This run uses the ASAP7 PDK with modified .lib files. The gates' delay, capacitance and power values were changed, so the results differ from those of the original ASAP7. The other PDK files (.lef, .gds, wire RC) are unchanged.

===== src/rtl/vdc_pkg.sv =====
// Shared constants, FSM/job enums and the CR increment decode for the VDC CPU VRAM port.
package vdc_pkg;

    localparam logic [4:0] REG_MAWR = 5'h00;
    localparam logic [4:0] REG_MARR = 5'h01;
    localparam logic [4:0] REG_VRW  = 5'h02;
    localparam logic [4:0] REG_CR   = 5'h05;

    typedef enum logic [1:0] {
        StIdle,
        StWait,
        StRdCap
    } vdc_state_e;

    typedef enum logic {
        JobRead,
        JobWrite
    } vdc_job_e;

    function automatic logic [15:0] inc_decode(input logic [1:0] sel);
        case (sel)
            2'b00:   return 16'd1;
            2'b01:   return 16'd32;
            2'b10:   return 16'd64;
            default: return 16'd128;
        endcase
    endfunction

endpackage


===== src/rtl/vdc_vram_arb.sv =====
// VRAM job FSM: waits out the renderer, then issues one registered read or write.
// Build option VDC_VRAM_MIRROR_EN clears the top MA bit on every access (32K-word mirror).
module vdc_vram_arb
    import vdc_pkg::*;
#(
    parameter int unsigned VRAM_AW = 16
) (
    input  logic               i_clk,
    input  logic               i_rst,
    input  logic               i_start,
    input  vdc_job_e           i_job,
    input  logic [15:0]        i_addr,
    input  logic [15:0]        i_data,
    input  logic               i_render_busy,
    output logic               o_busy,
    output logic               o_wr_issue,
    output logic               o_rd_cap,
    output logic [VRAM_AW-1:0] o_ma,
    output logic               o_re,
    output logic               o_we,
    output logic [15:0]        o_md_in
);

    vdc_state_e         r_state, w_state_d;
    vdc_job_e           r_job, w_job_d;
    logic [15:0]        r_addr, w_addr_d;
    logic [15:0]        r_data, w_data_d;
    logic [VRAM_AW-1:0] r_ma, w_ma_d;
    logic               r_re, w_re_d;
    logic               r_we, w_we_d;
    logic [15:0]        r_md_in, w_md_in_d;

    logic               w_issue;
    vdc_job_e           w_iss_job;
    logic [15:0]        w_iss_addr;
    logic [15:0]        w_iss_data;

    // render_busy low in a cycle grants the bus for the next cycle, which keeps re/we registered.
    // The WAIT cycle carrying the strobe then leaves WAIT on the following edge.
    always_comb begin
        w_state_d  = r_state;
        w_job_d    = r_job;
        w_addr_d   = r_addr;
        w_data_d   = r_data;
        w_ma_d     = r_ma;
        w_re_d     = 1'b0;
        w_we_d     = 1'b0;
        w_md_in_d  = r_md_in;
        w_issue    = 1'b0;
        w_iss_job  = r_job;
        w_iss_addr = r_addr;
        w_iss_data = r_data;
        o_wr_issue = 1'b0;
        o_rd_cap   = 1'b0;

        unique case (r_state)
            StIdle: begin
                if (i_start) begin
                    w_state_d  = StWait;
                    w_job_d    = i_job;
                    w_addr_d   = i_addr;
                    w_data_d   = i_data;
                    w_issue    = !i_render_busy;
                    w_iss_job  = i_job;
                    w_iss_addr = i_addr;
                    w_iss_data = i_data;
                end
            end
            StWait: begin
                if (r_re || r_we) begin
                    w_state_d = r_re ? StRdCap : StIdle;
                end else if (!i_render_busy) begin
                    w_issue = 1'b1;
                end
            end
            StRdCap: begin
                o_rd_cap  = 1'b1;
                w_state_d = StIdle;
            end
            default: w_state_d = StIdle;
        endcase

        if (w_issue) begin
            w_ma_d = w_iss_addr[VRAM_AW-1:0];
`ifdef VDC_VRAM_MIRROR_EN
            w_ma_d[VRAM_AW-1] = 1'b0;
`endif
            if (w_iss_job == JobWrite) begin
                w_we_d     = 1'b1;
                w_md_in_d  = w_iss_data;
                o_wr_issue = 1'b1;
            end else begin
                w_re_d = 1'b1;
            end
        end
    end

    always_ff @(posedge i_clk) begin
        if (i_rst) begin
            r_state <= StIdle;
            r_job   <= JobRead;
            r_addr  <= '0;
            r_data  <= '0;
            r_ma    <= '0;
            r_re    <= 1'b0;
            r_we    <= 1'b0;
            r_md_in <= '0;
        end else begin
            r_state <= w_state_d;
            r_job   <= w_job_d;
            r_addr  <= w_addr_d;
            r_data  <= w_data_d;
            r_ma    <= w_ma_d;
            r_re    <= w_re_d;
            r_we    <= w_we_d;
            r_md_in <= w_md_in_d;
        end
    end

    assign o_busy  = (r_state != StIdle);
    assign o_ma    = r_ma;
    assign o_re    = r_re;
    assign o_we    = r_we;
    assign o_md_in = r_md_in;

    re_we_exclusive_a: assert property (@(posedge i_clk) disable iff (i_rst) !(r_re && r_we));

endmodule


===== src/rtl/vdc_cpu_vram_port.sv =====
// HuC6270 CPU-side VRAM port: AR/MAWR/MARR/VRR/VWR/CR register file and 8-bit access decode.
// Build option VDC_VRAM_MIRROR_EN (handled in vdc_vram_arb) mirrors VRAM at 32K words.
module vdc_cpu_vram_port
    import vdc_pkg::*;
#(
    parameter int unsigned VRAM_AW = 16
) (
    input  logic               clock,
    input  logic               reset,
    input  logic               cpu_cs,
    input  logic               cpu_wr,
    input  logic               cpu_rd,
    input  logic [1:0]         cpu_a,
    input  logic [7:0]         cpu_din,
    output logic [7:0]         cpu_dout,
    output logic               busy,
    input  logic               render_busy,
    output logic [VRAM_AW-1:0] MA,
    output logic               re,
    output logic               we,
    output logic [15:0]        MD_in,
    input  logic [15:0]        MD_out
);

    logic [4:0]  r_ar;
    logic [15:0] r_mawr;
    logic [15:0] r_marr;
    logic [15:0] r_vrr;
    logic [15:0] r_vwr;
    logic [7:0]  r_lo_latch;
    logic [1:0]  r_inc_sel;
    logic [7:0]  r_cpu_dout;

    logic        w_wr;
    logic        w_rd;
    logic        w_busy;
    logic        w_commit;
    logic        w_prefetch;
    logic [15:0] w_word;
    logic [15:0] w_inc;
    logic [15:0] w_marr_next;
    logic        w_start;
    vdc_job_e    w_job;
    logic [15:0] w_start_addr;
    logic [15:0] w_start_data;
    logic        w_wr_issue;
    logic        w_rd_cap;

    // A write strobe masks a simultaneous read.
    assign w_wr        = cpu_cs & cpu_wr;
    assign w_rd        = cpu_cs & cpu_rd & ~cpu_wr;
    assign w_word      = {cpu_din, r_lo_latch};
    assign w_inc       = inc_decode(r_inc_sel);
    assign w_marr_next = r_marr + w_inc;
    assign w_commit    = w_wr && (cpu_a == 2'd3) && !w_busy;
    assign w_prefetch  = w_rd && (cpu_a == 2'd3) && (r_ar == REG_VRW) && !w_busy;

    always_comb begin
        w_start      = 1'b0;
        w_job        = JobRead;
        w_start_addr = r_mawr;
        w_start_data = r_vwr;
        if (w_commit) begin
            if (r_ar == REG_MARR) begin
                w_start      = 1'b1;
                w_job        = JobRead;
                w_start_addr = w_word;
            end else if (r_ar == REG_VRW) begin
                w_start      = 1'b1;
                w_job        = JobWrite;
                w_start_addr = r_mawr;
                w_start_data = w_word;
            end
        end else if (w_prefetch) begin
            w_start      = 1'b1;
            w_job        = JobRead;
            w_start_addr = w_marr_next;
        end
    end

    always_ff @(posedge clock) begin
        if (reset) begin
            r_ar       <= '0;
            r_mawr     <= '0;
            r_marr     <= '0;
            r_vrr      <= '0;
            r_vwr      <= '0;
            r_lo_latch <= '0;
            r_inc_sel  <= '0;
            r_cpu_dout <= '0;
        end else begin
            if (w_wr && (cpu_a == 2'd0)) begin
                r_ar <= cpu_din[4:0];
            end
            if (w_wr && (cpu_a == 2'd2) && !w_busy) begin
                r_lo_latch <= cpu_din;
            end
            if (w_commit) begin
                case (r_ar)
                    REG_MAWR: r_mawr    <= w_word;
                    REG_MARR: r_marr    <= w_word;
                    REG_VRW:  r_vwr     <= w_word;
                    REG_CR:   r_inc_sel <= w_word[12:11];
                    default:  ;
                endcase
            end
            // Write issue never coincides with a MAWR commit: it only follows a VWR commit or busy.
            if (w_wr_issue) begin
                r_mawr <= r_mawr + w_inc;
            end
            if (w_prefetch) begin
                r_marr <= w_marr_next;
            end
            if (w_rd_cap) begin
                r_vrr <= MD_out;
            end
            if (w_rd) begin
                case (cpu_a)
                    2'd0:    r_cpu_dout <= {7'b0, w_busy};
                    2'd2:    r_cpu_dout <= (r_ar == REG_VRW) ? r_vrr[7:0] : 8'h00;
                    2'd3:    r_cpu_dout <= (r_ar == REG_VRW) ? r_vrr[15:8] : 8'h00;
                    default: r_cpu_dout <= 8'h00;
                endcase
            end
        end
    end

    vdc_vram_arb #(
        .VRAM_AW (VRAM_AW)
    ) u_arb (
        .i_clk         (clock),
        .i_rst         (reset),
        .i_start       (w_start),
        .i_job         (w_job),
        .i_addr        (w_start_addr),
        .i_data        (w_start_data),
        .i_render_busy (render_busy),
        .o_busy        (w_busy),
        .o_wr_issue    (w_wr_issue),
        .o_rd_cap      (w_rd_cap),
        .o_ma          (MA),
        .o_re          (re),
        .o_we          (we),
        .o_md_in       (MD_in)
    );

    assign busy     = w_busy;
    assign cpu_dout = r_cpu_dout;

endmodule


===== config.mk =====
export PLATFORM = asap7
export DESIGN_NAME = vdc_cpu_vram_port
export DESIGN_NICKNAME = d
export VERILOG_FILES = /design/src/rtl/vdc_pkg.sv /design/src/rtl/vdc_vram_arb.sv /design/src/rtl/vdc_cpu_vram_port.sv
export SDC_FILE = /design/constraint.sdc
export NUM_CORES = 1
export LEC_CHECK = 0
export BUFFER_PORTS_ARGS = -buffer_cell BUFx2_ASAP7_75t_R
export CAP_MARGIN = 20
export CORE_UTILIZATION = 55
export CORNER = TC
export DETAILED_ROUTE_END_ITERATION = 10
export GPL_ROUTABILITY_DRIVEN = 1
export PLACE_DENSITY = 0.79
export SLEW_MARGIN = 20
export SYNTH_ARGS = -nofsm -noshare
export SYNTH_HDL_FRONTEND = slang
export SYNTH_SLANG_ARGS = --single-unit
export TC_NLDM_LIB_FILES = /design/modified/asap7sc7p5t_AO_RVT_TT_nldm_211120.lib /design/modified/asap7sc7p5t_INVBUF_RVT_TT_nldm_220122.lib /design/modified/asap7sc7p5t_OA_RVT_TT_nldm_211120.lib /design/modified/asap7sc7p5t_SIMPLE_RVT_TT_nldm_211120.lib /design/modified/asap7sc7p5t_SEQ_RVT_TT_nldm_220123.lib

===== constraint.sdc =====
# times in ps, capacitances in fF
create_clock -name clock -period 580 [get_ports clock]
set_input_delay 87 -clock clock [delete_from_list [all_inputs] [get_ports clock]]
set_output_delay 87 -clock clock [all_outputs]
set_load 2 [all_outputs]

===== asap7_excerpts/config.mk =====
# From asap7/config.mk (excerpt)
# A value set with ?= is a default, which the design's own settings replace.
export DONT_USE_CELLS          = *x1p*_ASAP7* *xp*_ASAP7*
export DONT_USE_CELLS          += SDF* ICG*
export IO_PLACER_H             ?= M4
export IO_PLACER_V             ?= M5
export PLACE_DENSITY ?= 0.60
export MIN_ROUTING_LAYER       ?= M2
export MIN_CLK_ROUTING_LAYER   ?= M4
export MAX_ROUTING_LAYER       ?= M7

===== asap7_excerpts/tech.lef =====
# From asap7/lef/asap7_tech_1x_201209.lef (excerpt)
LAYER M2
  TYPE ROUTING ;
  DIRECTION HORIZONTAL ;
  WIDTH 0.018 ;
  PITCH 0.045 0.036 ;
END M2
LAYER M3
  TYPE ROUTING ;
  DIRECTION VERTICAL ;
  PITCH 0.036 ;
  WIDTH 0.018 ;
END M3
LAYER M4
  TYPE ROUTING ;
  DIRECTION HORIZONTAL ;
  PITCH 0.048 ;
  WIDTH 0.024 ;
END M4
LAYER M5
  TYPE ROUTING ;
  DIRECTION VERTICAL ;
  PITCH 0.048 ;
  WIDTH 0.024 ;
END M5
LAYER M6
  TYPE ROUTING ;
  DIRECTION HORIZONTAL ;
  PITCH 0.064 ;
  WIDTH 0.032 ;
END M6
LAYER M7
  TYPE ROUTING ;
  DIRECTION VERTICAL ;
  PITCH 0.064 ;
  WIDTH 0.032 ;
  TYPE ROUTING ;
  DIRECTION VERTICAL ;
END M7
# From asap7/lef/asap7sc7p5t_28_R_1x_220121a.lef (excerpt)
SITE asap7sc7p5t
  CLASS CORE ;
  SIZE 0.054 BY 0.270 ;
END asap7sc7p5t

===== asap7_excerpts/setRC.tcl =====
# From asap7/setRC.tcl (excerpt)
# Resistance in kohm and capacitance in fF, per um of wire. Final timing uses extracted values instead.
set_layer_rc -layer M2 -resistance 4.62311E-02 -capacitance 1.84542E-01
set_layer_rc -layer M3 -resistance 3.63251E-02 -capacitance 1.53955E-01
set_layer_rc -layer M4 -resistance 2.03083E-02 -capacitance 1.89434E-01
set_layer_rc -layer M5 -resistance 1.93005E-02 -capacitance 1.71593E-01
set_layer_rc -layer M6 -resistance 1.18619E-02 -capacitance 1.76146E-01
set_layer_rc -layer M7 -resistance 1.25311E-02 -capacitance 1.47030E-01
set_wire_rc -signal -resistance 3.23151E-02 -capacitance 1.73323E-01
set_wire_rc -clock -resistance 5.13971E-02 -capacitance 1.44549E-01

===== asap7_excerpts/modified/cells.lib =====
/* modified .lib (not the original values) */
/* An excerpt, not the whole library; the values are the modified ones that the flow read. It holds,
   for a selection of cell families, the type with the most instances after synthesis of run 1. It
   also covers part of the worst setup path after layout of run 1. Delay tables are given for some
   arcs of that path, cut to the rows and columns near its slews and loads. Where several tables fit
   an arc's edges, the slowest sets its delay; tables that set no delay on this path are left out.
   The other tables are samples, cut to their first index points. Units and nominal conditions, the
   same in each file, are given once. Everything else is left out. */
/* /design/modified/asap7sc7p5t_AO_RVT_TT_nldm_211120.lib (modified) */
library (asap7sc7p5t_AO_RVT_TT_nldm_211120) {
  delay_model : table_lookup;
  capacitive_load_unit (1,ff);
  leakage_power_unit : "1pW";
  time_unit : "1ps";
  voltage_unit : "1V";
  input_threshold_pct_fall : 50;
  input_threshold_pct_rise : 50;
  nom_voltage : 0.7;
  output_threshold_pct_fall : 50;
  output_threshold_pct_rise : 50;
  slew_lower_threshold_pct_fall : 10;
  slew_lower_threshold_pct_rise : 10;
  slew_upper_threshold_pct_fall : 90;
  slew_upper_threshold_pct_rise : 90;
  lu_table_template (delay_template_7x7_x1) {
    variable_1 : input_net_transition;
    variable_2 : total_output_net_capacitance;
  }
  power_lut_template (power_template_7x7_x1) {
    variable_1 : input_transition_time;
    variable_2 : total_output_net_capacitance;
  }
  cell (AO21x1_ASAP7_75t_R) {
    area : 0.08748;
    leakage_power () {
      value : 61.8798;
    }
    pin (Y) {
      direction : output;
      function : "(A1 * A2) + (B)";
      internal_power () {
        related_pin : "B";
        when : "(!A1 * !A2)";
        rise_power (power_template_7x7_x1) {
          index_1 ("5, 10");
          index_2 ("0.72, 1.44");
          values ( \
            "0.131394, 0.136664", \
            "0.125986, 0.130958" \
          );
        }
      }
    }
    pin (A1) {
      direction : input;
      capacitance : 0.67835;
    }
    pin (A2) {
      direction : input;
      capacitance : 0.695424;
    }
    pin (B) {
      direction : input;
      capacitance : 0.696299;
    }
  }
  cell (AO21x2_ASAP7_75t_R) {
    area : 0.10206;
    pin (Y) {
      direction : output;
      function : "(A1 * A2) + (B)";
      timing () {
        related_pin : "A2";
        timing_sense : positive_unate;
        timing_type : combinational;
        cell_fall (delay_template_7x7_x1) {
          index_1 ("20, 40");
          index_2 ("5.76, 11.52");
          values ( \
            "53.5386, 68.0668", \
            "62.0581, 76.6234" \
          );
        }
      }
    }
    pin (A1) {
      direction : input;
      capacitance : 0.678734;
    }
    pin (A2) {
      direction : input;
      capacitance : 0.697596;
    }
    pin (B) {
      direction : input;
      capacitance : 0.698384;
    }
  }
  cell (AOI221x1_ASAP7_75t_R) {
    area : 0.20412;
    pin (Y) {
      direction : output;
      function : "(!A1 * !B1 * !C) + (!A1 * !B2 * !C) + (!A2 * !B1 * !C) + (!A2 * !B2 * !C)";
      timing () {
        related_pin : "C";
        timing_sense : negative_unate;
        timing_type : combinational;
        when : "(A1 * !A2 * B1 * !B2)";
        cell_fall (delay_template_7x7_x1) {
          index_1 ("80, 160");
          index_2 ("2.88, 5.76");
          values ( \
            "64.7781, 89.2917", \
            "87.7995, 120.913" \
          );
        }
      }
    }
    pin (A1) {
      direction : input;
      capacitance : 1.07638;
    }
    pin (A2) {
      direction : input;
      capacitance : 1.01926;
    }
    pin (B1) {
      direction : input;
      capacitance : 1.07599;
    }
    pin (B2) {
      direction : input;
      capacitance : 1.02615;
    }
    pin (C) {
      direction : input;
      capacitance : 1.06049;
    }
  }
}
/* /design/modified/asap7sc7p5t_INVBUF_RVT_TT_nldm_220122.lib (modified) */
library (asap7sc7p5t_INVBUF_RVT_TT_nldm_211120) {
  lu_table_template (delay_template_7x7_x1) {
    variable_1 : input_net_transition;
    variable_2 : total_output_net_capacitance;
  }
  cell (BUFx2_ASAP7_75t_R) {
    area : 0.0729;
    leakage_power () {
      value : 87.3126;
    }
    pin (Y) {
      direction : output;
      function : "A";
    }
    pin (A) {
      direction : input;
      capacitance : 0.657163;
    }
  }
  cell (BUFx3_ASAP7_75t_R) {
    area : 0.08748;
    pin (Y) {
      direction : output;
      function : "A";
      timing () {
        related_pin : "A";
        timing_sense : positive_unate;
        timing_type : combinational;
        cell_fall (delay_template_7x7_x1) {
          index_1 ("20, 40, 80");
          index_2 ("2.88, 5.76, 11.52");
          values ( \
            "29.326, 33.8471, 41.7161", \
            "36.9747, 41.6457, 49.7495", \
            "47.5622, 52.5057, 60.8867" \
          );
        }
      }
    }
    pin (A) {
      direction : input;
      capacitance : 0.774396;
    }
  }
  cell (INVx1_ASAP7_75t_R) {
    area : 0.04374;
    leakage_power () {
      value : 32.23;
    }
    pin (Y) {
      direction : output;
      function : "!A";
      timing () {
        related_pin : "A";
        timing_sense : negative_unate;
        timing_type : combinational;
        cell_fall (delay_template_7x7_x1) {
          index_1 ("40, 80, 160");
          index_2 ("2.88, 5.76");
          values ( \
            "31.4665, 44.8627", \
            "42.4916, 60.3424", \
            "56.7878, 81.5722" \
          );
        }
      }
    }
    pin (A) {
      direction : input;
      capacitance : 0.681921;
    }
  }
}
/* /design/modified/asap7sc7p5t_OA_RVT_TT_nldm_211120.lib (modified) */
library (asap7sc7p5t_OA_RVT_TT_nldm_211120) {
  lu_table_template (delay_template_7x7_x1) {
    variable_1 : input_net_transition;
    variable_2 : total_output_net_capacitance;
  }
  power_lut_template (power_template_7x7_x1) {
    variable_1 : input_transition_time;
    variable_2 : total_output_net_capacitance;
  }
  cell (OA211x2_ASAP7_75t_R) {
    area : 0.11664;
    leakage_power () {
      value : 68.1318;
    }
    pin (Y) {
      direction : output;
      function : "(A1 * B * C) + (A2 * B * C)";
      timing () {
        related_pin : "A1";
        timing_sense : positive_unate;
        timing_type : combinational;
        cell_rise (delay_template_7x7_x1) {
          index_1 ("5, 10, 20");
          index_2 ("1.44, 2.88");
          values ( \
            "22.1418, 25.6656", \
            "23.3277, 26.8559", \
            "25.9327, 29.4482" \
          );
        }
      }
      internal_power () {
        related_pin : "C";
        when : "(!A1 * A2 * B)";
        rise_power (power_template_7x7_x1) {
          index_1 ("5, 10");
          index_2 ("1.44, 2.88, 5.76");
          values ( \
            "0.169679, 0.175253, 0.182374", \
            "0.167902, 0.173601, 0.181211" \
          );
        }
      }
    }
    pin (A1) {
      direction : input;
      capacitance : 0.737019;
    }
    pin (A2) {
      direction : input;
      capacitance : 0.780531;
    }
    pin (B) {
      direction : input;
      capacitance : 0.594656;
    }
    pin (C) {
      direction : input;
      capacitance : 0.610726;
    }
  }
}
/* /design/modified/asap7sc7p5t_SIMPLE_RVT_TT_nldm_211120.lib (modified) */
library (asap7sc7p5t_SIMPLE_RVT_TT_nldm_211120) {
  lu_table_template (delay_template_7x7_x1) {
    variable_1 : input_net_transition;
    variable_2 : total_output_net_capacitance;
  }
  cell (AND2x2_ASAP7_75t_R) {
    area : 0.08748;
    leakage_power () {
      value : 61.4123;
    }
    pin (Y) {
      direction : output;
      function : "(A * B)";
    }
    pin (A) {
      direction : input;
      capacitance : 0.66699;
    }
    pin (B) {
      direction : input;
      capacitance : 0.726324;
    }
  }
  cell (AND3x1_ASAP7_75t_R) {
    area : 0.08748;
    pin (Y) {
      direction : output;
      function : "(A * B * C)";
      timing () {
        related_pin : "B";
        timing_sense : positive_unate;
        timing_type : combinational;
        cell_fall (delay_template_7x7_x1) {
          index_1 ("20, 40, 80");
          index_2 ("1.44, 2.88, 5.76, 11.52");
          values ( \
            "21.7653, 26.5135, 35.695, 53.8585", \
            "26.816, 31.6714, 40.8962, 59.0759", \
            "33.7148, 38.6713, 47.9423, 66.2001" \
          );
        }
      }
    }
    pin (A) {
      direction : input;
      capacitance : 0.813862;
    }
    pin (B) {
      direction : input;
      capacitance : 0.763161;
    }
    pin (C) {
      direction : input;
      capacitance : 0.76216;
    }
  }
  cell (FAx1_ASAP7_75t_R) {
    area : 0.20412;
    leakage_power () {
      value : 80.6318;
    }
    pin (CON) {
      direction : output;
      function : "(!A * !B) + (!A * !CI) + (!B * !CI)";
      timing () {
        related_pin : "A";
        timing_sense : negative_unate;
        timing_type : combinational;
        cell_rise (delay_template_7x7_x1) {
          index_1 ("5, 10");
          index_2 ("0.72, 1.44, 2.88");
          values ( \
            "20.7894, 26.8878, 39.0181", \
            "22.521, 28.6777, 40.7931" \
          );
        }
      }
    }
    pin (SN) {
      direction : output;
      function : "(A * B * !CI) + (A * !B * CI) + (!A * B * CI) + (!A * !B * !CI)";
    }
    pin (A) {
      direction : input;
      capacitance : 2.44813;
    }
    pin (B) {
      direction : input;
      capacitance : 2.67559;
    }
    pin (CI) {
      direction : input;
      capacitance : 2.00258;
    }
  }
  cell (NAND2x1_ASAP7_75t_R) {
    area : 0.08748;
    leakage_power () {
      value : 45.6178;
    }
    pin (Y) {
      direction : output;
      function : "(!A) + (!B)";
    }
    pin (A) {
      direction : input;
      capacitance : 1.52488;
    }
    pin (B) {
      direction : input;
      capacitance : 1.52511;
    }
  }
  cell (NAND2x2_ASAP7_75t_R) {
    area : 0.1458;
    pin (Y) {
      direction : output;
      function : "(!A) + (!B)";
      timing () {
        related_pin : "B";
        timing_sense : negative_unate;
        timing_type : combinational;
        cell_rise (delay_template_7x7_x1) {
          index_1 ("40, 80");
          index_2 ("11.52, 23.04");
          values ( \
            "51.2544, 79.0981", \
            "68.3234, 97.4492" \
          );
        }
      }
    }
    pin (A) {
      direction : input;
      capacitance : 2.95996;
    }
    pin (B) {
      direction : input;
      capacitance : 3.14086;
    }
  }
  cell (NOR2x1_ASAP7_75t_R) {
    area : 0.08748;
    leakage_power () {
      value : 51.6996;
    }
    pin (Y) {
      direction : output;
      function : "(!A * !B)";
      timing () {
        related_pin : "A";
        timing_sense : negative_unate;
        timing_type : combinational;
        cell_rise (delay_template_7x7_x1) {
          index_1 ("5, 10");
          index_2 ("0.72, 1.44, 2.88");
          values ( \
            "8.73638, 11.3774, 16.5801", \
            "10.1517, 12.8136, 18.0434" \
          );
        }
      }
    }
    pin (A) {
      direction : input;
      capacitance : 1.1816;
    }
    pin (B) {
      direction : input;
      capacitance : 1.20027;
    }
  }
  cell (OR3x1_ASAP7_75t_R) {
    area : 0.08748;
    leakage_power () {
      value : 62.2355;
    }
    pin (Y) {
      direction : output;
      function : "(A) + (B) + (C)";
      timing () {
        related_pin : "A";
        timing_sense : positive_unate;
        timing_type : combinational;
        cell_rise (delay_template_7x7_x1) {
          index_1 ("5, 10");
          index_2 ("0.72, 1.44, 2.88");
          values ( \
            "15.9656, 19.638, 26.6168", \
            "17.9765, 21.6419, 28.6318" \
          );
        }
      }
    }
    pin (A) {
      direction : input;
      capacitance : 0.591509;
    }
    pin (B) {
      direction : input;
      capacitance : 0.553062;
    }
    pin (C) {
      direction : input;
      capacitance : 0.553348;
    }
  }
  cell (XNOR2x2_ASAP7_75t_R) {
    area : 0.16038;
    leakage_power () {
      value : 108.807;
    }
    pin (Y) {
      direction : output;
      function : "(A * B) + (!A * !B)";
      timing () {
        related_pin : "A";
        timing_sense : positive_unate;
        timing_type : combinational;
        when : "B";
        cell_rise (delay_template_7x7_x1) {
          index_1 ("5, 10, 20");
          index_2 ("1.44, 2.88, 5.76");
          values ( \
            "29.0473, 33.9495, 42.368", \
            "30.5789, 35.4804, 43.9006", \
            "33.5609, 38.4462, 46.8351" \
          );
        }
      }
    }
    pin (A) {
      direction : input;
      capacitance : 1.11855;
    }
    pin (B) {
      direction : input;
      capacitance : 1.0814;
    }
  }
}
/* /design/modified/asap7sc7p5t_SEQ_RVT_TT_nldm_220123.lib (modified) */
library (asap7sc7p5t_SEQ_RVT_TT_nldm_220123) {
  lu_table_template (delay_template_7x7) {
    variable_1 : input_net_transition;
    variable_2 : total_output_net_capacitance;
  }
  power_lut_template (passive_power_template_7x1) {
    variable_1 : input_transition_time;
  }
  cell (DFFHQNx1_ASAP7_75t_R) {
    area : 0.2916;
    leakage_power () {
      value : 105.679;
    }
    pin (QN) {
      direction : output;
      function : "IQN";
      timing () {
        related_pin : "CLK";
        timing_sense : non_unate;
        timing_type : rising_edge;
        cell_rise (delay_template_7x7) {
          index_1 ("20, 40");
          index_2 ("2.88, 5.76");
          values ( \
            "76.9771, 92.8123", \
            "83.4134, 99.2435" \
          );
        }
      }
    }
    pin (CLK) {
      direction : input;
      capacitance : 0.583925;
      internal_power () {
        when : "(!D * !QN)";
        fall_power (passive_power_template_7x1) {
          index_1 ("5, 10");
          values ( \
            "0.654174, 0.650262" \
          );
        }
      }
    }
    pin (D) {
      direction : input;
      capacitance : 0.687351;
    }
    ff (IQN,IQNN) {
      clocked_on : "CLK";
      next_state : "!D";
    }
  }
}

# results with the modified .lib
# Word-level counts from Yosys, hierarchy flattened
# Index checks and enable logic that the tools add are counted.
# word_totals
reg_bits	156
input_bits	32
out_inout_bits	43
# classes
add_sub_neg	2
n_eq_ne	11
mux	40
bitwise_logic	5
reduce_logical	26
# op_table
op	count
2-to-1 mux 16 bit	16
one-hot mux 8 bit (3 select lines)	2
adder 16 bit	2
2-to-1 mux 8 bit	2
2-to-1 mux 1 bit	15
AND reduction 2 bit	5
nonzero test 2 bit	5
== test 2 bit, second input constant	4
logical AND 1 bit	8
zero test 2 bit	3
2-to-1 mux 2 bit	3
== test 5 x 1 -> 1 bit, second input constant	1
== test 5 x 2 -> 1 bit, second input constant	1
== test 5 x 3 -> 1 bit, second input constant	1
zero test 5 bit	1
== test 2 x 1 -> 1 bit, second input constant	2
!= test 2 x 1 -> 1 bit, second input constant	2
one-hot mux 2 bit (2 select lines)	1
AND 1 bit	3
zero test 1 bit	2
NOT 1 bit	2
one-hot mux 1 bit (2 select lines)	1
OR reduction 2 bit	1
logical OR 1 bit	1

# Longest topological paths before layout
# Gate-level depths: netlist of run 1.
# logic_depth
ltp_word	13
depth_mapped	12
ltp_nobuf	11

# Hierarchy
# Synthesis of run 1 repeated with hierarchy kept, for this count alone.
# hier_totals
cells_unflattened	917
hier_area_um2	121.072
# modules_own_cells
mod	n_inst	cells_per_inst	area_per_inst_um2	seq_area_each_um2
vdc_cpu_vram_port	1	606	75.145	25.369
vdc_vram_arb	1	311	45.927	20.120

# Worst setup path before layout of run 1
# Ideal clock, no wire load.
# synth_timing
kind	flip-flop to flip-flop
start	register r_marr[0]
end	register u_arb.r_ma[6], in the netlist u_arb.o_ma[6]
setup_time_ps	18.4
arrival_time_ps	474.5
setup_slack_ps	87.2
stages_incl_launch_ff	11
synth_period_minus_slack_ps	492.8
path_cell_list	DFFHQNx1 > OR4x1 > NOR2x1 > AND2x2 > FAx1 > XOR2x2 > XNOR2x2 > AOI22x1 > OA211x2 > AO21x1 > AOI211x1
# synth_via
elab_chain_len	5
# synth_lines
item	line	source
start, declared	vdc_cpu_vram_port.sv:27	logic [15:0] r_marr;
start signal, assigned	vdc_cpu_vram_port.sv:101	REG_MARR: r_marr <= w_word;
start signal, assigned	vdc_cpu_vram_port.sv:112	r_marr <= w_marr_next;
adder 16 bit	vdc_cpu_vram_port.sv:54	assign w_marr_next = r_marr + w_inc;
2-to-1 mux 16 bit	vdc_cpu_vram_port.sv:74	end else if (w_prefetch) begin
2-to-1 mux 16 bit	vdc_cpu_vram_port.sv:63	if (w_commit) begin
2-to-1 mux 16 bit	vdc_vram_arb.sv:58	if (i_start) begin
2-to-1 mux 16 bit	n/a	
end signal, assigned	vdc_vram_arb.sv:113	r_ma <= w_ma_d;
end, declared	vdc_vram_arb.sv:28	logic [VRAM_AW-1:0] r_ma, w_ma_d;
# No other way between the ends.
# A chain may end at the register's enable or synchronous reset.

# Final worst setup path of run 1
# layout_timing
start	register r_ar[0]
end	register u_arb.r_ma[13], in the netlist u_arb.o_ma[13]
# layout_via
elab_chain_len	7
# layout_lines
item	line	source
start, declared	vdc_cpu_vram_port.sv:25	logic [4:0] r_ar;
start signal, assigned	vdc_cpu_vram_port.sv:93	r_ar <= cpu_din[4:0];
== test 5 x 2 -> 1 bit	vdc_cpu_vram_port.sv:56, vdc_cpu_vram_port.sv:68	
logical AND 1 bit (2 in a row)	vdc_cpu_vram_port.sv:56	assign w_prefetch = w_rd && (cpu_a == 2'd3) && (r_ar == REG_VRW) && !w_busy;
2-to-1 mux 1 bit or 2-to-1 mux 16 bit (tied branches)	vdc_cpu_vram_port.sv:74	
2-to-1 mux 1 bit or 2-to-1 mux 16 bit (tied branches)	vdc_cpu_vram_port.sv:63	
2-to-1 mux 1 bit or 2-to-1 mux 16 bit (tied branches)	vdc_vram_arb.sv:58	
one-hot mux 1 bit (2 select lines) or 2-to-1 mux 16 bit (tied branches)	n/a	
# Several ways; a longest one is shown, not always the timed one.

# Cells and area after synthesis of run 1, for the excerpt's cell types
# synth_cell_usage
cell	count	total_area_um2
DFFHQNx1	156	45.490
INVx1	90	3.937
AO21x1	72	6.299
NAND2x1	68	5.949
AND2x2	62	5.424
NOR2x1	60	5.249
OA211x2	56	6.532
BUFx2	52	3.791
AND3x1	26	2.274
OR3x1	25	2.187
XNOR2x2	10	1.604
BUFx3	10	0.875
AOI221x1	3	0.612
NAND2x2	3	0.437
AO21x2	2	0.204
FAx1	1	0.204
other types (30)	215	27.571
all cells	911	118.637

# Cell delays on the worst setup path of the routed design of run 1
# Extracted parasitics: loads include the wires, and delays are computed at the effective capacitance, not at the whole load.
# layout_launch
kind	flip-flop to flip-flop
launch_clk_at_ps	119.9
# layout_path_arcs
cell	pins	edge_in_out	wire_delay_in_ps	input_transition_ps	fanout	load_cap_fF	cell_delay_ps	t_out_ps
DFFHQNx1	CLK->QN	rise->rise	0.0	24.5	6	5.57	92.9	212.7
INVx1	A->Y	rise->fall	0.8	72.6	5	3.87	46.2	259.7
AND3x1	B->Y	fall->fall	0.3	55.7	4	3.95	37.6	297.7
BUFx3	A->Y	fall->fall	0.3	31.0	7	7.81	40.4	338.3
AO21x2	A2->Y	fall->fall	0.6	28.7	5	6.58	58.9	397.8
NAND2x2	B->Y	fall->rise	1.0	44.5	15	18.59	68.7	467.5
AOI221x1	C->Y	rise->fall	2.0	115.3	2	3.07	76.5	546.0
AO221x1	B1->Y	fall->fall	0.9	87.7	1	1.74	72.8	619.6
AOI21x1	A1->Y	fall->rise	0.2	31.1	1	0.78	21.8	641.7
# layout_path_end
arrival_time_ps	641.8
t_required_ps	671.6
setup_slack_ps	29.8

# results with the modified .lib
==> qor.yml, run 1 <==
syn_to_final_growth_pct: 11.12
period_share_pct: 94.86
slew_viol_final: 0
critical_path_buf_inv_count: 2
min_period_ps: 550.2
num_vias: 8499
grt_max_degree: 72
drt_iter0_drc: 185
drc: 0
cts_num_sinks: 156
ioPinCount: 75
reg2reg_depth: 8
syn_area_per_cell_um2: 0.1302
power_density_mw_per_mm2: 5694
status: "finished, final reports clean"
die_w_um: 16.69
hold_buffers: 17
min_path_type: "primary input to register"
cp_data_required_time_ps: 672
antenna_cells: 0
setup_viol_count_final: 0
peakVddDrop_mv: 2.486
wl_um: 2423
r2r-end: "u_arb.o_ma[13]"
cpPeakStageDelay_ps: 93
synth_seq_area_share_pct: 38.34
r2r_slack_ps: 30
synth_seq_cells: 156
gp_congestion: 0.5925
dp_hpwl_um: 1696
place_area_um2: 123.2
cts.clk_slew.worst_paths_ps: 25
crit_start: "r_ar[0]"
nNetsFinal: 1006
start_kind: "register"
synthDistinctLibCells: 46
row_count: 54
ys_warn_count: 1
insertion_delay_ps: 120
critical_path_depth: 8
cp-endpoint: "u_arb.o_ma[13]"
first_pass_iters: 4
crit_chain: "INVx1 > AND3x1 > BUFx3 > AO21x2 > NAND2x2 > AOI221x1 > AO221x1 > AOI21x1"
cts_setup_buffers: 0
fin_area_um2: 131.8
die_area_um2: 278.4
cts_buffer_depth: 2
critPathKind: "register to register"
layout_common_cells: "DFFHQNx1 (156), BUFx2 (91), INVx1 (89), AO21x1 (72), NAND2x1 (68)"
total_power_mw: 0.7507
max_freq_mhz: 1818
critical-path-top-delay-family: "compound AO/OA/AOI/OAI gates"
avgRoutedWirePerCell_um: 2.215
initial_core_util_pct: 55.60
rsz0062_at_grt: "no"
cpMaxStageDelayCell: "DFFHQNx1"
port_buffers: 74
cts_tree: "built"
h-tree-depth: 4
gr-total-overflow: 0
cts_resized: 0
grt_pass1_wl_um: 3845
antenna_left: 0
netlist_instances: 911
setup_tns_ps: 0
r2r-start: "r_ar[0]"
drv_cap: 0
grt_pass1_vias: 7664
via_per_inst: 7.769
cts-root-buf: "BUFx4"
path_max_fanout: 15
critPathCaptureType: "register"
grt_usage_pct: 10.56
netlist_area_um2: 118.6
synth_nets: 944
drive_gt1_share_pct: 36.21
cp.arrival_ps: 642
slew-limit-headroom_pct: 20.18
final_common_cell: "DFFHQNx1"
hold_violations: 0
die_h_um: 16.69
core_area_um2: 213.4
cts-buffers-inserted: 17
worst_slew_pin_slew_ps: 255.4
holdWs_ps: 5.319
p_leak_nw: 65.48
fin_worst_skew_ps: 12.43
[through the flow]
step                cells  utilization [%]  worst slack, ps
global placement     1043            57.75            54.79
CTS                  1092            61.68            38.63
global route         1094            61.79            19.30
detailed placement   1043            57.75            46.50
floorplan             911                -            87.17
finish               1094            61.79            29.84
[registers in the layout, summed over array words and instances, names as in the netlist, 16 cells and up]
name / cells
r_marr: 16
r_mawr: 16
r_vrr: 16
r_vwr: 16
u_arb.o_ma: 16
u_arb.o_md_in: 16
u_arb.r_addr: 16
u_arb.r_data: 16
[cells by family (layout without fill, tap and decap cells)]
kind of cell / count (synthesis) / after routing / share of synthesized area, %
adder cells (fa/ha/maj): 1 / 1 / 0.1721
AND/OR/NAND/NOR: 287 / 287 / 22.22
AO/OA/AOI/OAI: 294 / 294 / 29.24
flip-flops: 156 / 156 / 38.34
buffers and inverters: 161 / 236 / 8.406
XOR/XNOR: 12 / 12 / 1.622
[how the worst min path moves through the flow]
stage                      from          endpoint  cells after the start
2_1_floorplan    u_arb.o_ma[11]    u_arb.o_ma[11]                      2
3_3_place_gp   u_arb.r_addr[12]  u_arb.r_addr[12]                      2
3_5_place_dp     u_arb.o_ma[15]    u_arb.o_ma[15]                      2
4_1_cts              cpu_din[4]           r_ar[4]                      2
5_1_grt              cpu_din[4]           r_ar[4]                      2
6_report             cpu_din[4]           r_ar[4]                      2
[routing by layer]
layer / vias to the layer above / track usage, % / routed length, um
M5: 0 / 2.531 / 61
M2: 4557 / 25.63 / 932
M4: 71 / 2.764 / 256
M1: 3290 / - / -
M7: - / 0 / 0
M3: 581 / 20.64 / 1172
M6: 0 / 0 / 0
[layout make-up]
class | count | area (um2)
multi-input cells | 594 | 63.18
flip-flops and latches | 156 | 45.49
clock inverters | 13 | 3.266
inverters | 90 | 3.966
well taps | 108 | 3.149
repair buffers | 114 | 8.908
clock buffers | 19 | 3.878
fillers | 1096 | 81.53
[Yosys cell counts (all sizes together)]
cell type  instances  area [um2]
AO221              8       1.166
NOR3               3      0.4811
FA                 1      0.2041
AO31               1      0.2333
NOR2              60       5.249
AO211              2      0.4666
AND4               8      0.8311
OAI22              9       1.312
AOI21             22       2.566
OA211             56       6.532
OA33               3      0.4374
AO32              14       1.633
OR2                8      0.6998
INV               90       3.937
DFFHQN           156       45.49
AND2              62       5.424
AO22               2      0.2770
AND3              27       2.377
OAI21             13       1.516
NAND3              1      0.1604
OA221              1      0.2333
NAND2             71       6.386
OR5                6      0.6998
XOR2               2      0.3208
AOI221             3      0.6124
BUF               71       6.036
OA22               2      0.2916
AOI211            27       4.724
OA31               2      0.4374
XNOR2             10       1.604
AO21              74       6.503
AOI22              3      0.4374
OA21              52       5.307
OR3               25       2.187
OR4               12       1.225
AND5               4      0.6415
[where the power goes]
| part | switching (mW) | leakage, nW | internal [mW] |
|---|---|---|---|
| Combinational | 0.0248 | 44.8 | 0.0138 |
| Sequential | 0.00340 | 15.7 | 0.364 |
| Clock | 0.172 | 5.02 | 0.173 |
| Total | 0.200 | 65.5 | 0.551 |
[worst register-to-register path, delay by kind of cell, from the launching register on]
| family | cells | stage delay (ps) |
|---|---|---|
| compound gates | 4 | 234 |
| simple gates | 2 | 108 |
| flops | 1 | 93 |
| buf+inv | 2 | 88 |
No activity file was read; power rests on OpenSTA's default activity.
==> run 2: changes to the inputs <==
clock period = 690 ps   (was 580 ps; I/O delays follow)
# results with the modified .lib
==> run 2 against run 1 <==
Final area decreased by 1.9%. Clock power decreased by 16%. Critical path depth increased by 2. Sequential cell count unchanged. Global-route usage decreased by 0.34 points. Final cell count decreased by 2.5%. Maximum frequency decreased by 4.9%. Sequential power decreased by 16%. Clock-buffer cell count unchanged. Highest routed layer is now M6.
==> qor.yml, run 2 (same netlist as run 1, synthesis figures left out) <==
setup_viol_count_final: 0  # unchanged
hold_violations: 0  # unchanged
final_common_cell: "DFFHQNx1"
core_area_um2: 213.4  # unchanged
antenna_left: 0  # unchanged
row_count: 54  # unchanged
drc: 0  # unchanged
cts-root-buf: "BUFx4"
grt_max_degree: 50  # -31%
start_kind: "register"
cts_buffer_depth: 2  # unchanged
slew-limit-headroom_pct: 26.79  # +6.6 points
critPathKind: "register to register"
power_density_mw_per_mm2: 4863  # -15%
cp_data_required_time_ps: 784  # +113 ps
avgRoutedWirePerCell_um: 2.227  # +0.54%
drv_cap: 0  # unchanged
cts.clk_slew.worst_paths_ps: 25  # about the same
die_h_um: 16.69  # unchanged
min_path_type: "primary input to register"
setup_tns_ps: 0  # unchanged
drive_gt1_share_pct: 34.41  # -1.8 points
syn_to_final_growth_pct: 9.058
wl_um: 2376  # -1.9%
initial_core_util_pct: 55.60  # unchanged
grt_pass1_wl_um: 3717  # -3.3%
path_max_fanout: 10  # -5
period_share_pct: 83.86  # -11 points
cts_num_sinks: 156  # unchanged
status: "finished, final reports clean"
antenna_cells: 0  # unchanged
peakVddDrop_mv: 1.769  # -29%
drt_iter0_drc: 298  # +61%
cp.arrival_ps: 673  # +31 ps
first_pass_iters: 4  # unchanged
cts_tree: "built"
max_freq_mhz: 1728  # -4.9%
num_vias: 8190  # -3.6%
cts-buffers-inserted: 17  # unchanged
dp.cells: 1033  # -0.96%
fin_cells: 1067  # -2.5%
fin_ws_ps: 111.4  # +81.54 ps
cts_setup_buffers: 0  # unchanged
p_leak_nw: 63.18  # -3.5%
grt_usage_pct: 10.22  # -0.34 points
pre_cts_slack_ps: 100.0  # +53.52 ps
slew_viol_final: 0  # unchanged
die_w_um: 16.69  # unchanged
gr-total-overflow: 0  # unchanged
holdWs_ps: 10.99  # +5.668 ps
ioPinCount: 75  # unchanged
r2r_slack_ps: 111  # +82 ps
cts_resized: 0  # unchanged
insertion_delay_ps: 119  # about the same
port_buffers: 74  # unchanged
rsz0062_at_grt: "no"
dp_hpwl_um: 1636  # -3.5%
h-tree-depth: 4  # unchanged
die_area_um2: 278.4  # unchanged
worst_slew_pin_slew_ps: 234.3  # -21.14 ps
grt_pass1_vias: 7209  # -5.9%
layout_common_cells: "DFFHQNx1 (156), INVx1 (89), BUFx2 (74), AO21x1 (72), NAND2x1 (68)"
via_per_inst: 7.676  # -1.2%
nNetsFinal: 979  # -2.7%
fin_worst_skew_ps: 11.18  # -1.250 ps
min_period_ps: 578.6  # +28.46 ps
critPathCaptureType: "register"
gp_congestion: 0.5841  # -1.4%
hold_buffers: 0  # -17
run 2: changes by cell type in the layout (fill, tap and decap cells not counted):
cell,change
BUFx2,-17
BUFx3,-8
BUFx6f,-2
CKINVDCx5p33,-1
INVx5,+1
run 2: report_power, final:
| part | total (mW) | switching (mW) | internal (mW) |
|---|---|---|---|
| clock | 0.290 | 0.145 | 0.145 |
| sequential | 0.309 | 0.00288 | 0.306 |
| combinational | 0.0306 | 0.0204 | 0.0102 |
| total | 0.629 | 0.168 | 0.461 |
run 2: final cells by class:
type                    instances  area [um2]
multi-input cells             594       63.18
repair buffers                 87       6.678
fillers                      1076       83.98
flip-flops and latches        156       45.49
clock buffers                  19       3.878
inverters                      90       3.966
well taps                     108       3.149
clock inverters                13       3.047
run 2: worst paths after layout:
check	cells after the start	to	startpoint
setup / recovery	10	u_arb.o_ma[6]	r_inc_sel[0]
hold / removal	2	r_vrr[7]	MD_out[7]
setup reg to reg	10	u_arb.o_ma[6]	r_inc_sel[0]
hold reg to reg	2	u_arb.r_addr[12]	u_arb.r_addr[12]
run 2: metal layers:
layer | track usage, % | wire [um] | up-vias
M5 | 2.415 | 53 | 2
M7 | 0 | 0 | -
M4 | 3.281 | 275 | 63
M2 | 25.76 | 947 | 4378
M3 | 18.74 | 1099 | 511
M1 | - | - | 3236
M6 | 0 | 1 | 0
run 2: critical path, stage by stage (launching register included):
cell      delay, ps
DFFHQNx1        120
NAND2x2          77
NOR2x1           43
AND2x2           36
FAx1             48
XOR2x2           49
XNOR2x2          46
AOI22x1          22
OA211x2          41
AO21x1           43
AOI211x1         27
run 2: through the flow:
| stage | instance area [um2] | power, mW | utilization, % |
|---|---|---|---|
| after floorplan | 118.6 | 0.3463 | - |
| after global placement | 122.2 | 0.3523 | 57.28 |
| after detailed placement | 122.2 | 0.3525 | 57.28 |
| after CTS | 129.2 | 0.6304 | 60.53 |
| after global routing | 129.4 | 0.6396 | 60.64 |
| final | 129.4 | 0.6291 | 60.64 |
==> run 3: changes to the inputs <==
clock period = 540 ps   (was 690 ps; I/O delays follow)
# results with the modified .lib
==> run 3 against run 2 <==
Worst hold slack worse by 4.0 ps. Worst setup slack worse by 87 ps. Register-to-register slack worse by 87 ps. Clock-buffer cell count down 1. First-iteration DRC count down 14%.
==> qor.yml, run 3 (same netlist as run 1, synthesis figures left out) <==
seq_power_share_pct: 48.9  # -0.2 points
min_path_type: "primary input to register"
cts_buffer_depth: 2  # unchanged
syn_to_final_growth_pct: 12.89
cts_resized: 0  # unchanged
nNetsFinal: 1019  # +4.1%
final_common_cell: "DFFHQNx1"
rsz0062_at_grt: "no"
cts-root-buf: "BUFx4"
port_buffers: 74  # unchanged
drive_gt1_share_pct: 37.04  # +2.6 points
critPathCaptureType: "register"
grt_pass1_vias: 7774  # +7.8%
multi_input_area_um2: 63.18  # unchanged
drv_cap: 0  # unchanged
p_int_mw: 0.5930  # +29%
num_vias: 8472  # +3.4%
h-tree-depth: 4  # unchanged
critPathKind: "register to register"
min_period_ps: 515.2  # -63.45 ps
drt_iter0_drc: 256  # -14%
avgRoutedWirePerCell_um: 2.191  # -1.6%
gr-total-overflow: 0  # unchanged
setup_tns_ps: 0  # unchanged
cts_setup_buffers: 0  # unchanged
grt_pass1_wl_um: 3872  # +4.2%
hold_start: "MD_out[6]"
cp_data_required_time_ps: 632  # -152 ps
antenna_left: 0  # unchanged
drc: 0  # unchanged
initial_core_util_pct: 55.60  # unchanged
fillers: 1062  # -1.3%
fin_area_um2: 133.9  # +3.5%
power_switching_mw: 0.2151  # +28%
worst_slew_pin_slew_ps: 185.6  # -48.67 ps
cts.clk_slew.worst_paths_ps: 26  # about the same
slew_viol_final: 0  # unchanged
crit_start: "r_ar[1]"
die_w_um: 16.69  # unchanged
cts_num_sinks: 156  # unchanged
hold_violations: 0  # unchanged
die_h_um: 16.69  # unchanged
path_max_fanout: 38  # +28
dp.cells: 1053  # +1.9%
insertion_delay_ps: 119  # about the same
final-seq-area_um2: 45.49  # unchanged
power_density_mw_per_mm2: 6034  # +24%
gp_congestion: 0.5865  # +0.41%
start_kind: "register"
die_area_um2: 278.4  # unchanged
p_comb_share_pct: 5.6  # +0.7 points
grt_max_degree: 78  # +56%
status: "finished, final reports clean"
cts_tree: "built"
r2r_slack_ps: 25  # -87 ps
first_pass_iters: 4  # unchanged
fin_worst_skew_ps: 10.98  # -0.2006 ps
layout_common_cells: "DFFHQNx1 (156), BUFx2 (91), INVx1 (89), AO21x1 (72), NAND2x1 (68)"
slew-limit-headroom_pct: 42.00  # +15 points
hold_buffers: 17  # +17
cp.arrival_ps: 608  # -65 ps
row_count: 54  # unchanged
place_area_um2: 124.3  # +1.7%
r2r-end: "u_arb.o_md_in[8]"
power.share.clock_pct: 45.6  # -0.4 points
max_freq_mhz: 1941  # +12%
swShare_pct: 26.61  # -0.071 points
r2r-start: "r_ar[1]"
p_leak_nw: 68.14  # +7.9%
dp_hpwl_um: 1699  # +3.9%
antenna_cells: 0  # unchanged
peakVddDrop_mv: 3.042  # +72%
cp-endpoint: "u_arb.o_md_in[8]"
reg2reg_depth: 9  # -1
ioPinCount: 75  # unchanged
wl_um: 2425  # +2.1%
cts-buffers-inserted: 17  # unchanged
period_share_pct: 95.40  # +12 points
setup_viol_count_final: 0  # unchanged
fin_cells: 1107  # +3.7%
core_area_um2: 213.4  # unchanged
grt_usage_pct: 10.61  # +0.39 points
via_per_inst: 7.653  # -0.29%
==> run 3: changes by cell type in the layout (fill, tap and decap cells not counted), sizes merged <==
cell     delta
BUF        +39
CKINVDC     +1
==> run 3: worst min path at each step <==
stage | depth (start not counted) | endpoint | slack, ps
5_1_grt | 2 | r_lo_latch[5] | 2
2_1_floorplan | 2 | u_arb.o_ma[11] | 76
4_1_cts | 2 | r_ar[4] | 1
3_5_place_dp | 2 | u_arb.r_addr[12] | 77
3_3_place_gp | 2 | u_arb.r_addr[11] | 77
6_report | 3 | r_vrr[6] | 7
==> run 3: power by group through the flow <==
stage          sequential, mW  clock (mW)  combinational (mW)
6_report                0.395       0.368              0.0449
5_1_grt                 0.395       0.382              0.0466
4_1_cts                 0.395       0.370              0.0421
3_5_place_dp            0.412           0              0.0398
3_3_place_gp            0.412           0              0.0397
2_1_floorplan           0.411           0              0.0319
==> run 3: area by class of cell <==
cell class                 count  area share, %
clock inverter                14          2.504
tap                          108          2.351
inverter                      90          2.961
multi-input combinational    594          47.17
clock buffer                  18          2.841
timing repair buffer         127          8.208
sequential                   156          33.96
==> run 3: per-stage QoR <==
stage               power, mW  hold slack [ps]  setup WS, ps  util (%)
floorplan              0.4425            75.76         47.17         -
detailed placement     0.4515            77.35         37.08     58.27
CTS                    0.8074            1.271         31.01     62.20
global placement       0.4514            77.08         42.71     58.27
finish                 0.8081            6.989         24.82     62.77
global route           0.8235            1.642         12.37     62.77
==> run 3: worst max-delay path, stage by stage (launching register included) <==
cell      delay, ps
DFFHQNx1         92
AND3x2           48
AND3x1           35
BUFx3            40
AO21x2           58
NAND2x2          29
BUFx6f           44
AND2x2           40
AO21x1           45
AOI211x1         29
==> run 3: layer usage <==
| metal | GRT usage, % | wire (um) | up-vias |
|---|---|---|---|
| M3 | 20.57 | 1155 | 561 |
| M6 | 0 | 0 | 0 |
| M7 | 0 | 0 | - |
| M5 | 2.444 | 50 | 0 |
| M1 | - | - | 3316 |
| M4 | 3.141 | 278 | 72 |
| M2 | 25.69 | 940 | 4523 |
